--- config.mk ---
export PLATFORM = ihp-sg13g2
export DESIGN_NAME = mult
export DESIGN_NICKNAME = d
export VERILOG_FILES = /design/src/rtl/mult_pkg.sv /design/src/rtl/mult_step.sv /design/src/rtl/mult.sv
export SDC_FILE = /design/constraint.sdc
export NUM_CORES = 1
export LEC_CHECK = 0
export BUFFER_PORTS_ARGS = -buffer_cell sg13g2_buf_2
export CAP_MARGIN = 25
export CORE_MARGIN = 20
export CORE_UTILIZATION = 64
export DETAILED_ROUTE_END_ITERATION = 10
export HOLD_SLACK_MARGIN = 0.08
export MAX_ROUTING_LAYER = Metal4
export PLACE_DENSITY = 0.85
export REMOVE_ABC_BUFFERS = 1
export SETUP_SLACK_MARGIN = 0.05
export SLEW_MARGIN = 20
export SYNTH_ARGS = -nofsm -noshare
export SYNTH_HDL_FRONTEND = slang
export SYNTH_HIERARCHICAL = 1
export SYNTH_SLANG_ARGS = --single-unit
--- constraint.sdc ---
create_clock -name clk -period 6.5 [get_ports clk]
set_clock_uncertainty 0.15 [all_clocks]
set_input_delay 0.325 -clock clk [delete_from_list [all_inputs] [get_ports clk]]
set_output_delay 0.325 -clock clk [all_outputs]
set_load 0.005 [all_outputs]
--- src/rtl/mult_pkg.sv ---
// Shared constants and FSM state type for the sequential multiplier.
package mult_pkg;

  localparam int unsigned WIDTH = 32;
  localparam int unsigned STEPS = 32;

  typedef enum logic [1:0] {
    IDLE = 2'd0,
    RUN  = 2'd1,
    DONE = 2'd2
  } state_e;

endpackage : mult_pkg

--- src/rtl/mult_step.sv ---
// One radix-2 multiply step on {A,Q,q_1}; MULT_SIGNED_EN selects Booth over
// unsigned shift-add.
module mult_step #(
  parameter int unsigned WIDTH = 32
) (
  input  logic [WIDTH:0]   a_i,
  input  logic [WIDTH-1:0] q_i,
  input  logic             q1_i,
  input  logic [WIDTH:0]   m_i,
  output logic [WIDTH:0]   a_o,
  output logic [WIDTH-1:0] q_o,
  output logic             q1_o
);

  logic [WIDTH:0] sum_c;

`ifdef MULT_SIGNED_EN
  // Booth recoding on {Q[0],q_1}, then arithmetic shift of {A,Q,q_1}
  always_comb begin
    unique case ({q_i[0], q1_i})
      2'b01:   sum_c = a_i + m_i;
      2'b10:   sum_c = a_i - m_i;
      default: sum_c = a_i;
    endcase
    a_o  = {sum_c[WIDTH], sum_c[WIDTH:1]};
    q_o  = {sum_c[0], q_i[WIDTH-1:1]};
    q1_o = q_i[0];
  end
`else
  // Add multiplicand on Q[0], carry lands in A[WIDTH], then logical shift of {A,Q}
  always_comb begin
    sum_c = q_i[0] ? (a_i + m_i) : a_i;
    a_o   = {1'b0, sum_c[WIDTH:1]};
    q_o   = {sum_c[0], q_i[WIDTH-1:1]};
    q1_o  = q1_i;
  end
`endif

endmodule : mult_step

--- src/rtl/mult.sv ---
// Sequential WIDTHxWIDTH multiplier, one step per cycle, result in hi/lo.
// Define MULT_SIGNED_EN for a two's-complement (Booth) build; unsigned otherwise.
module mult #(
  parameter int unsigned WIDTH = 32
) (
  input  logic             clk,
  input  logic             reset,
  input  logic [WIDTH-1:0] srcA,
  input  logic [WIDTH-1:0] srcB,
  input  logic             multCtrl,
  output logic [WIDTH-1:0] hi,
  output logic [WIDTH-1:0] lo,
  output logic             multDone
);

  localparam int unsigned CNT_W = $clog2(WIDTH);
  localparam logic [CNT_W-1:0] CNT_LAST = CNT_W'(WIDTH - 1);

  mult_pkg::state_e state_q, state_d;

  logic [WIDTH:0]   m_q, m_d;
  logic [WIDTH:0]   a_q, a_d;
  logic [WIDTH-1:0] q_q, q_d;
  logic             q1_q, q1_d;
  logic [CNT_W-1:0] cnt_q, cnt_d;
  logic [WIDTH-1:0] hi_q, hi_d;
  logic [WIDTH-1:0] lo_q, lo_d;
  logic             done_q, done_d;

  logic [WIDTH:0]   m_ext_c;
  logic [WIDTH:0]   a_step_c;
  logic [WIDTH-1:0] q_step_c;
  logic             q1_step_c;

`ifdef MULT_SIGNED_EN
  assign m_ext_c = {srcA[WIDTH-1], srcA};
`else
  assign m_ext_c = {1'b0, srcA};
`endif

  mult_step #(
    .WIDTH (WIDTH)
  ) u_step (
    .a_i  (a_q),
    .q_i  (q_q),
    .q1_i (q1_q),
    .m_i  (m_q),
    .a_o  (a_step_c),
    .q_o  (q_step_c),
    .q1_o (q1_step_c)
  );

  // Next-state: multCtrl reloads from any state, otherwise RUN steps until the last count
  always_comb begin
    state_d = state_q;
    m_d     = m_q;
    a_d     = a_q;
    q_d     = q_q;
    q1_d    = q1_q;
    cnt_d   = cnt_q;
    hi_d    = hi_q;
    lo_d    = lo_q;
    done_d  = done_q;

    if (multCtrl) begin
      state_d = mult_pkg::RUN;
      m_d     = m_ext_c;
      a_d     = '0;
      q_d     = srcB;
      q1_d    = 1'b0;
      cnt_d   = '0;
      hi_d    = '0;
      lo_d    = '0;
      done_d  = 1'b0;
    end else begin
      unique case (state_q)
        mult_pkg::RUN: begin
          a_d   = a_step_c;
          q_d   = q_step_c;
          q1_d  = q1_step_c;
          cnt_d = cnt_q + CNT_W'(1);
          if (cnt_q == CNT_LAST) begin
            hi_d    = a_step_c[WIDTH-1:0];
            lo_d    = q_step_c;
            done_d  = 1'b1;
            state_d = mult_pkg::DONE;
          end
        end
        mult_pkg::IDLE,
        mult_pkg::DONE: ;
        default: state_d = mult_pkg::IDLE;
      endcase
    end
  end

  always_ff @(posedge clk) begin
    if (!reset) begin
      state_q <= mult_pkg::IDLE;
      m_q     <= '0;
      a_q     <= '0;
      q_q     <= '0;
      q1_q    <= 1'b0;
      cnt_q   <= '0;
      hi_q    <= '0;
      lo_q    <= '0;
      done_q  <= 1'b0;
    end else begin
      state_q <= state_d;
      m_q     <= m_d;
      a_q     <= a_d;
      q_q     <= q_d;
      q1_q    <= q1_d;
      cnt_q   <= cnt_d;
      hi_q    <= hi_d;
      lo_q    <= lo_d;
      done_q  <= done_d;
    end
  end

  assign hi       = hi_q;
  assign lo       = lo_q;
  assign multDone = done_q;

endmodule : mult

==> qor.csv, run 1 <==
metric;value;unit
Mapped Cells;1252;
# rows;45;
Critical Path Sink Type;flop;
Crit-path slowest cell;or4_1;
non-filler instance count after layout;1637;
Critical Path AT;2.92;ns
worst skew pair latency;0.38;ns
Pleak;548;nW
Starting Density;0.654;
Area Growth Syn to Fin;21.8;%
initial antenna violation count;0;
Die Y;213;µm
max-fanout violation count;1;
# port buffers;131;
Die X;213;µm
final hold violation count;0;
Synthesis Warnings;4;
status;complete, but fails checks;
Max Cap Violations;0;
# IOs;132;
share of cells above drive strength 1;0.119;
Worst Hold Class;in -> reg;
clock buffers created by TritonCTS;49;
Max Fanout on Critical Path;8;
final wirelength;40400;µm
Most common cell on crit path;o21ai_1;
average wire per standard cell;24.7;µm
gr ovfl total;0;
Detail Placement HPWL;27700;µm
initial DRC count;602;
clock buffer depth;3;
Core Box Area;0.0294;mm²
syn_area_per_cell;15.4;µm²
Slew HR;0.809;
clock transition at the registers of the reported paths;0.03;ns
Layout Nets;1697;
Cell Area, Synth;0.0192;mm²
f_max;0.355;GHz
Setup Total Neg Slack;0;ns
RSZ-0062 raised after global routing;false;
post-CTS setup buffers;0;
Pwr Total;0.00272;W
Via density;5.81;
first-pass GRT wire length;62700;µm
hold_buf cts;64;
TritonRoute pass-1 iters;5;
Slew Viols, Final;0;
worst-path cell chain;buf_1 -> a21oi_1 -> a221oi_1 -> o21ai_1 -> a21oi_2 -> or4_1 -> o21ai_1 -> nand3_1 -> a221oi_1 -> nor4_2 -> nor4_2 -> nor3_1 -> nor2_1 -> mux2_1 -> o21ai_1 -> and2_1 -> mux2_1;
CTS tree;built;
vias in the first global route;9484;
crit path kind;reg -> reg;
Die ar.;0.0455;mm²
TAP cells;0;
GRT Total Usage;0.164;
cell count after placement;1515;
Peak VDD IR;3.17;mV
CP Launch Type;flop;
slowest cell delay on critical path;0.28;ns
Req. time, crit path;6.60;ns
failing checks;max-fanout violations;
Final setup viols;0;
diode count;0;
largest net degree at the start of global routing;17;
RD Place Congestion;0.653;
Clock Sinks;169;
Worst Tran Pin Value;0.480;ns
PD cells;116;mW/mm²
DR DRC count;0;
Root Driver;buf_8;
H-tree levels;5;
post-CTS resize count;0;
vias after detailed routing;9511;
post-route ant nets;0;
crit path time final;2.82;ns
final worst-path cycle share;0.433;
-- area by class of cell --
class	count	area (µm²)
Fill cell	1142	5970
Clock inverter	9	49.0
Tie cell	172	1250
Inverter	83	454
Sequential cell	169	8280
Timing Repair Buffer	283	2870
Multi-Input combinational cell	872	9020
Clock buffer	49	1500
-- routing by layer --
layer	track usage	vias up	wire (µm)
Metal5	-	-	0
Metal4	0.0106	0	2770
Metal3	0.164	395	15800
Metal2	0.319	4338	21800
Metal1	-	4778	-
-- report_power, final --
group	internal (W)	total, W	switching, W
registers	0.00144	0.00145	0.0000166
clock network	0.000734	0.00109	0.000358
logic	0.0000748	0.000171	0.0000960
-- worst paths after layout --
path / start / endpoint / slack (ns) / depth (start not counted)
worst min-delay path: multCtrl / q_q[23] / 0.12 / 3
worst max-delay path: m_q[6] / hi[31] / 3.68 / 17
worst min register to register: multDone / multDone / 0.16 / 2
worst max register to register: m_q[6] / hi[31] / 3.68 / 17
-- per-stage QoR --
| stage | hold slack [ns] | setup slack [ns] | area, µm² | util |
|---|---|---|---|---|
| 3_3_place_gp | 0.132 | 3.79 | 20800 | 0.708 |
| 6_report | 0.119 | 3.68 | 23400 | 0.797 |
| 3_5_place_dp | 0.152 | 3.70 | 20800 | 0.708 |
| 4_1_cts | 0.111 | 3.71 | 23400 | 0.797 |
| 5_1_grt | 0.126 | 3.49 | 23400 | 0.797 |
| 2_1_floorplan | 0.128 | 2.57 | 19000 | - |
-- state kept, by name (all words and copies together) (netlist names) --
signal / cells
a_q: 33
cnt_q: 5
lo: 32
hi: 32
m_q: 32
state_q: 2
multDone: 1
q_q: 32
-- cell usage in the layout, fill, tap and decap left out, types with 14 or more instances in the layout --
cell / n
dfrbpq_1: 169
dlygate4sd3_1: 64
o21ai_1: 63
and2_1: 125
nand2_1: 187
buf_16: 16
tiehi: 169
inv_1: 91
xor2_1: 14
buf_2: 131
buf_8: 33
nor2_1: 70
xnor2_1: 52
a21oi_1: 127
mux2_1: 100
buf_1: 88
-- worst max-delay path, delay by kind of cell (launching register included) --
family | cells | cell delay (ns)
mux | 2 | 0.25
flops | 1 | 0.18
buf+inv | 1 | 0.14
simple gates | 7 | 1.03
compound gates | 7 | 0.95
Note: power is estimated with default switching activity, not from simulation.
==> inputs of run 2 (changes only) <==
- CORE_UTILIZATION: 64 -> 54
- PLACE_DENSITY: 0.85 -> 0.76
- clock period: 6.5 -> 2.5 ns (I/O delays scaled with it)
==> run 2 against run 1 <==
  * The run ends with max-fanout violations, negative setup slack unresolved
  * Global-route usage shrank 2.5 points
  * Register-to-register slack worse by 3.8 ns
  * Sequential share of layout area fell by 1.6 points
  * First-iteration DRC count decreased by 17%
  * Cell count rose by 6.5%
  * Wire length down 2.2%
  * Cell area up 5.1%
  * Sequential power grew to 2.6 times the previous value
  * Critical path depth unchanged
  * Clock power grew to 2.6 times the previous value
  * Critical path type unchanged
  * Via count fell by 0.19%
  * Maximum frequency rose by 6.6%
==> qor.csv, run 2 (synthesized netlist as in run 1, its figures left out) <==
metric;value;unit
hold depth;4;
Starting Density;0.552;
share of cells above drive strength 1;0.134;
final worst-path cycle share;1.06;
crit path kind;reg -> reg;
Max Cap Violations;0;
clock buffer depth;3;
worst setup margin;-0.141;ns
cell count after placement;1578;
max-fanout violation count;1;
Core Box Area;0.0349;mm²
Root Driver;buf_8;
Worst Tran Pin Value;0.499;ns
Pleak;814;nW
final wirelength;39500;µm
vias after detailed routing;9493;
Critical Path Sink Type;flop;
diode count;0;
Die Y;229;µm
clock buffers created by TritonCTS;49;
Pwr Total;0.00710;W
pre-CTS setup slack;-0.0945;ns
status;complete, but fails checks;
most common cell after layout, fill and taps aside;nand2_1;
WL Metal3;15900;µm
# rows;49;
area taken by multi-input logic gates;0.00909;mm²
crit path time final;2.64;ns
Critical Path AT;2.75;ns
Metal2 WL;22000;µm
PD cells;288;mW/mm²
gr ovfl total;0;
GRT Total Usage;0.140;
first-pass GRT wire length;62500;µm
R2R cell count;17;
post-route ant nets;0;
failing checks;max-fanout violations, negative setup slack;
largest net degree at the start of global routing;17;
Area after DPL;0.0213;mm²
Layout Nets;1804;
final instance area;0.0246;mm²
Die X;229;µm
Slew Viols, Final;0;
Final setup viols;10;
Worst Hold Class;in -> reg;
max FFs per register;33;
TritonRoute pass-1 iters;5;
worst skew pair latency;0.38;ns
f_max;0.379;GHz
average wire per standard cell;22.7;µm
final hold violation count;0;
clock transition at the registers of the reported paths;0.03;ns
Detail Placement HPWL;28400;µm
non-filler instance count after layout;1744;
Peak VDD IR;6.04;mV
WL Metal4;1600;µm
post-route core utilization;0.706;
Top reg by flops;a_q;
Die ar.;0.0523;mm²
DR DRC count;0;
R2R Setup Slk;-0.14;ns
Clock Sinks;169;
Max Fanout on Critical Path;7;
fill count;1594;
# IOs;132;
CTS tree;built;
CP Launch Type;flop;
vias in the first global route;9730;
H-tree levels;5;
initial antenna violation count;0;
Via density;5.44;
Slew HR;0.801;
initial DRC count;498;
Area Growth Syn to Fin;28.0;%
TAP cells;0;
commonest cells after routing, fill and taps aside;186 x nand2_1, 169 x tiehi, 156 x dfrbpq_1;
Seq. cell area;0.00830;mm²
# port buffers;131;
RD Place Congestion;0.654;
Req. time, crit path;2.61;ns
RSZ-0062 raised after global routing;true;
-- run 2: area by class of cell --
type / count / share of cell area
tie: 172 / 0.0507
inverter: 83 / 0.0184
clock inverter: 9 / 0.00199
timing repair buffer: 390 / 0.161
multi-input combinational: 872 / 0.369
sequential: 169 / 0.337
clock buffer: 49 / 0.0611
-- run 2: per-layer routing --
| layer | GRT usage | share of wire | vias to the layer above |
|---|---|---|---|
| Metal5 | - | 0 | - |
| Metal4 | 0.00422 | 0.041 | 0 |
| Metal3 | 0.147 | 0.40 | 249 |
| Metal2 | 0.267 | 0.56 | 4243 |
| Metal1 | - | - | 5001 |
-- run 2: per-stage QoR --
stage                     TNS [ns]  hold slack, ns
after global placement     -0.0862           0.137
after CTS                   -0.259           0.135
after floorplan             -91.58          0.0621
after detailed placement    -0.414           0.142
after global routing         -3.18          0.0836
final                       -0.748           0.129
-- run 2: path summary, 6_finish.rpt --
| check | startpoint | to |
|---|---|---|
| setup / recovery | a_q[1] | hi[31] |
| hold / removal | multCtrl | q_q[0] |
| hold reg to reg | multDone | multDone |
| setup reg to reg | a_q[1] | hi[31] |
-- run 2: worst max-delay path: stages, from the launching register on --
cell and delay [ns]:
dfrbpq_2 0.20, nor2_2 0.06, o21ai_1 0.09, a221oi_1 0.20, nor4_1 0.08, or4_1 0.23, o21ai_1 0.16, nand3_1 0.13
a221oi_1 0.20, buf_2 0.14, nor4_2 0.05, nor4_2 0.18, nor3_2 0.11, nor2_2 0.07, mux2_1 0.17, o21ai_1 0.12
and2_1 0.11, mux2_1 0.08
-- run 2: power breakdown --
| group | internal, W | switching (W) |
|---|---|---|
| clock | 0.00191 | 0.000924 |
| combinational | 0.000229 | 0.000251 |
| sequential | 0.00374 | 0.0000411 |
-- run 2: timing repair --
action | CTS | global route
hold buffers | 91 | 1
hold endpoints to repair | 64 | 1
gates resized for setup | 17 | 11
pin swaps | 16 | 24
setup buffers | 19 | 5
endpoints found under the setup margin | 11 | 26
==> inputs of run 3 (changes only) <==
- CORE_ASPECT_RATIO: unset -> 1.25
==> run 3 against run 2 <==
  * The run still ends with max-fanout violations, negative setup slack unresolved
  * Die area grew 0.18%
  * Count of clock-buffer cells in the layout unchanged
  * Flip-flop and latch count stayed put
==> qor.csv, run 3 (synthesized netlist as in run 1, its figures left out) <==
metric;value;unit
Via density;5.50;
area taken by multi-input logic gates;0.00916;mm²
clock buffer depth;3;
crit path time final;2.66;ns
Slew HR;0.856;
Critical Path Sink Type;flop;
r2r endpoint;hi[31];
Critical Path Sink;hi[31];
RSZ-0062 raised after global routing;true;
CP Launch Type;flop;
initial antenna violation count;0;
commonest cells after routing, fill and taps aside;186 x buf_1, 182 x nand2_1, 169 x tiehi;
average wire per standard cell;22.8;µm
Slew Viols, Final;0;
Worst Tran Pin Value;0.361;ns
Die Y;251;µm
Critical Path AT;2.76;ns
gr ovfl total;0;
initial DRC count;541;
# IOs;132;
Core Box Area;0.0350;mm²
final hold violation count;0;
R2R Setup Slk;-0.16;ns
Final setup viols;8;
# port buffers;131;
fill count;1603;
worst-path cell chain;nand4_1 -> and4_1 -> a22oi_1 -> buf_1 -> or4_1 -> nand3b_1 -> a21oi_2 -> a221oi_1 -> o21ai_1 -> and4_1 -> nor4_2 -> nor2_1 -> a221oi_1 -> mux2_1 -> o21ai_1 -> and2_1 -> mux2_1;
Pleak;816;nW
clock transition at the registers of the reported paths;0.03;ns
final wirelength;40500;µm
TAP cells;0;
vias after detailed routing;9746;
most common cell after layout, fill and taps aside;buf_1;
CTS tree;built;
Clock Sinks;169;
first-pass GRT wire length;64700;µm
Detail Placement HPWL;28300;µm
share of cells above drive strength 1;0.142;
slowest cell delay on critical path;0.22;ns
clock buffers created by TritonCTS;49;
vias in the first global route;9968;
status;complete, but fails checks;
failing checks;max-fanout violations, negative setup slack;
crit path kind;reg -> reg;
Layout Nets;1831;
max FFs per register;33;
final worst-path cycle share;1.06;
TritonRoute pass-1 iters;5;
# rows;55;
Die ar.;0.0524;mm²
f_max;0.376;GHz
Peak VDD IR;11.1;mV
hold slack final;0.150;ns
Area after DPL;0.0213;mm²
Crit-path slowest cell;dfrbpq_2;
Area Growth Syn to Fin;29.1;%
Die X;209;µm
Max Cap Violations;0;
H-tree levels;5;
Top reg by flops;a_q;
worst setup margin;-0.162;ns
PD cells;285;mW/mm²
Req. time, crit path;2.60;ns
R2R cell count;17;
GRT Total Usage;0.146;
DR DRC count;0;
Worst Hold Class;reg -> reg;
RD Place Congestion;0.675;
Starting Density;0.549;
max-fanout violation count;1;
post-route ant nets;0;
Root Driver;buf_8;
diode count;0;
final instance area;0.0248;mm²
crit path launch;m_q[1];
Max Fanout on Critical Path;8;
worst skew pair latency;0.37;ns
largest net degree at the start of global routing;17;
launching point of the worst reg2reg path;m_q[1];
Seq. cell area;0.00831;mm²
## run 3: changes by cell type in the layout (fill, tap and decap cells not counted), moves of 5 or more
| cell | change |
|---|---|
| a21oi_1 | -7 |
| a21oi_2 | +7 |
| buf_1 | +33 |
| dlygate4sd3_1 | -5 |
## run 3: repair_timing
| item | CTS | global route |
|---|---|---|
| pin swaps | 46 | 21 |
| setup endpoints to repair | 11 | 34 |
| setup buffers | 43 | 13 |
| resized for setup | 36 | 17 |
| endpoints found under the hold margin | 69 | 0 |
| hold buffers | 87 | 0 |
## run 3: worst min-delay path by stage
stage / start / endpoint / slack (ns) / cells after the start
3_3_place_gp: multDone / multDone / 0.13 / 2
3_5_place_dp: multDone / multDone / 0.15 / 2
5_1_grt: srcA[22] / m_q[22] / 0.15 / 4
6_report: multDone / multDone / 0.15 / 2
2_1_floorplan: reset / q_q[0] / 0.06 / 2
4_1_cts: srcA[24] / m_q[24] / 0.14 / 4
## run 3: area by class of cell
class,instances,share of cell area
Sequential cell,169,0.335
Inverter,83,0.0183
Clock buffer,49,0.0606
Multi-Input combinational cell,872,0.369
Clock inverter,9,0.00197
Tie cell,172,0.0503
Timing Repair Buffer,417,0.165
## run 3: per-stage QoR
stage	utilization	TNS [ns]	total power, W	worst slack (ns)	cells
6_report	0.709	-0.716	0.00708	-0.162	1771
5_1_grt	0.709	-3.34	0.00728	-0.304	1771
4_1_cts	0.707	-0.109	0.00708	-0.0412	1772
3_5_place_dp	0.609	-0.669	0.00418	-0.158	1586
3_3_place_gp	0.609	-0.157	0.00417	-0.0574	1586
2_1_floorplan	-	-91.58	0.00403	-1.43	1296
## run 3: routing by layer
metal	wire [µm]	part of all wire	GRT usage
Metal4	1800	0.044	0.00259
Metal5	0	0	-
Metal2	22700	0.56	0.291
Metal3	15900	0.39	0.144
## run 3: worst max-delay path, delay by kind of cell, from the launching register on
| kind | cells | cell delay [ns] |
|---|---|---|
| DFF | 1 | 0.22 |
| and+or+nand+nor | 8 | 1.04 |
| muxes | 2 | 0.28 |
| AOI/OAI and AO/OA | 6 | 0.76 |
| buffers and inverters | 1 | 0.09 |
## run 3: power by group
group          switching, W  internal [W]
combinational      0.000257      0.000229
sequential        0.0000413       0.00374
clock              0.000899       0.00191
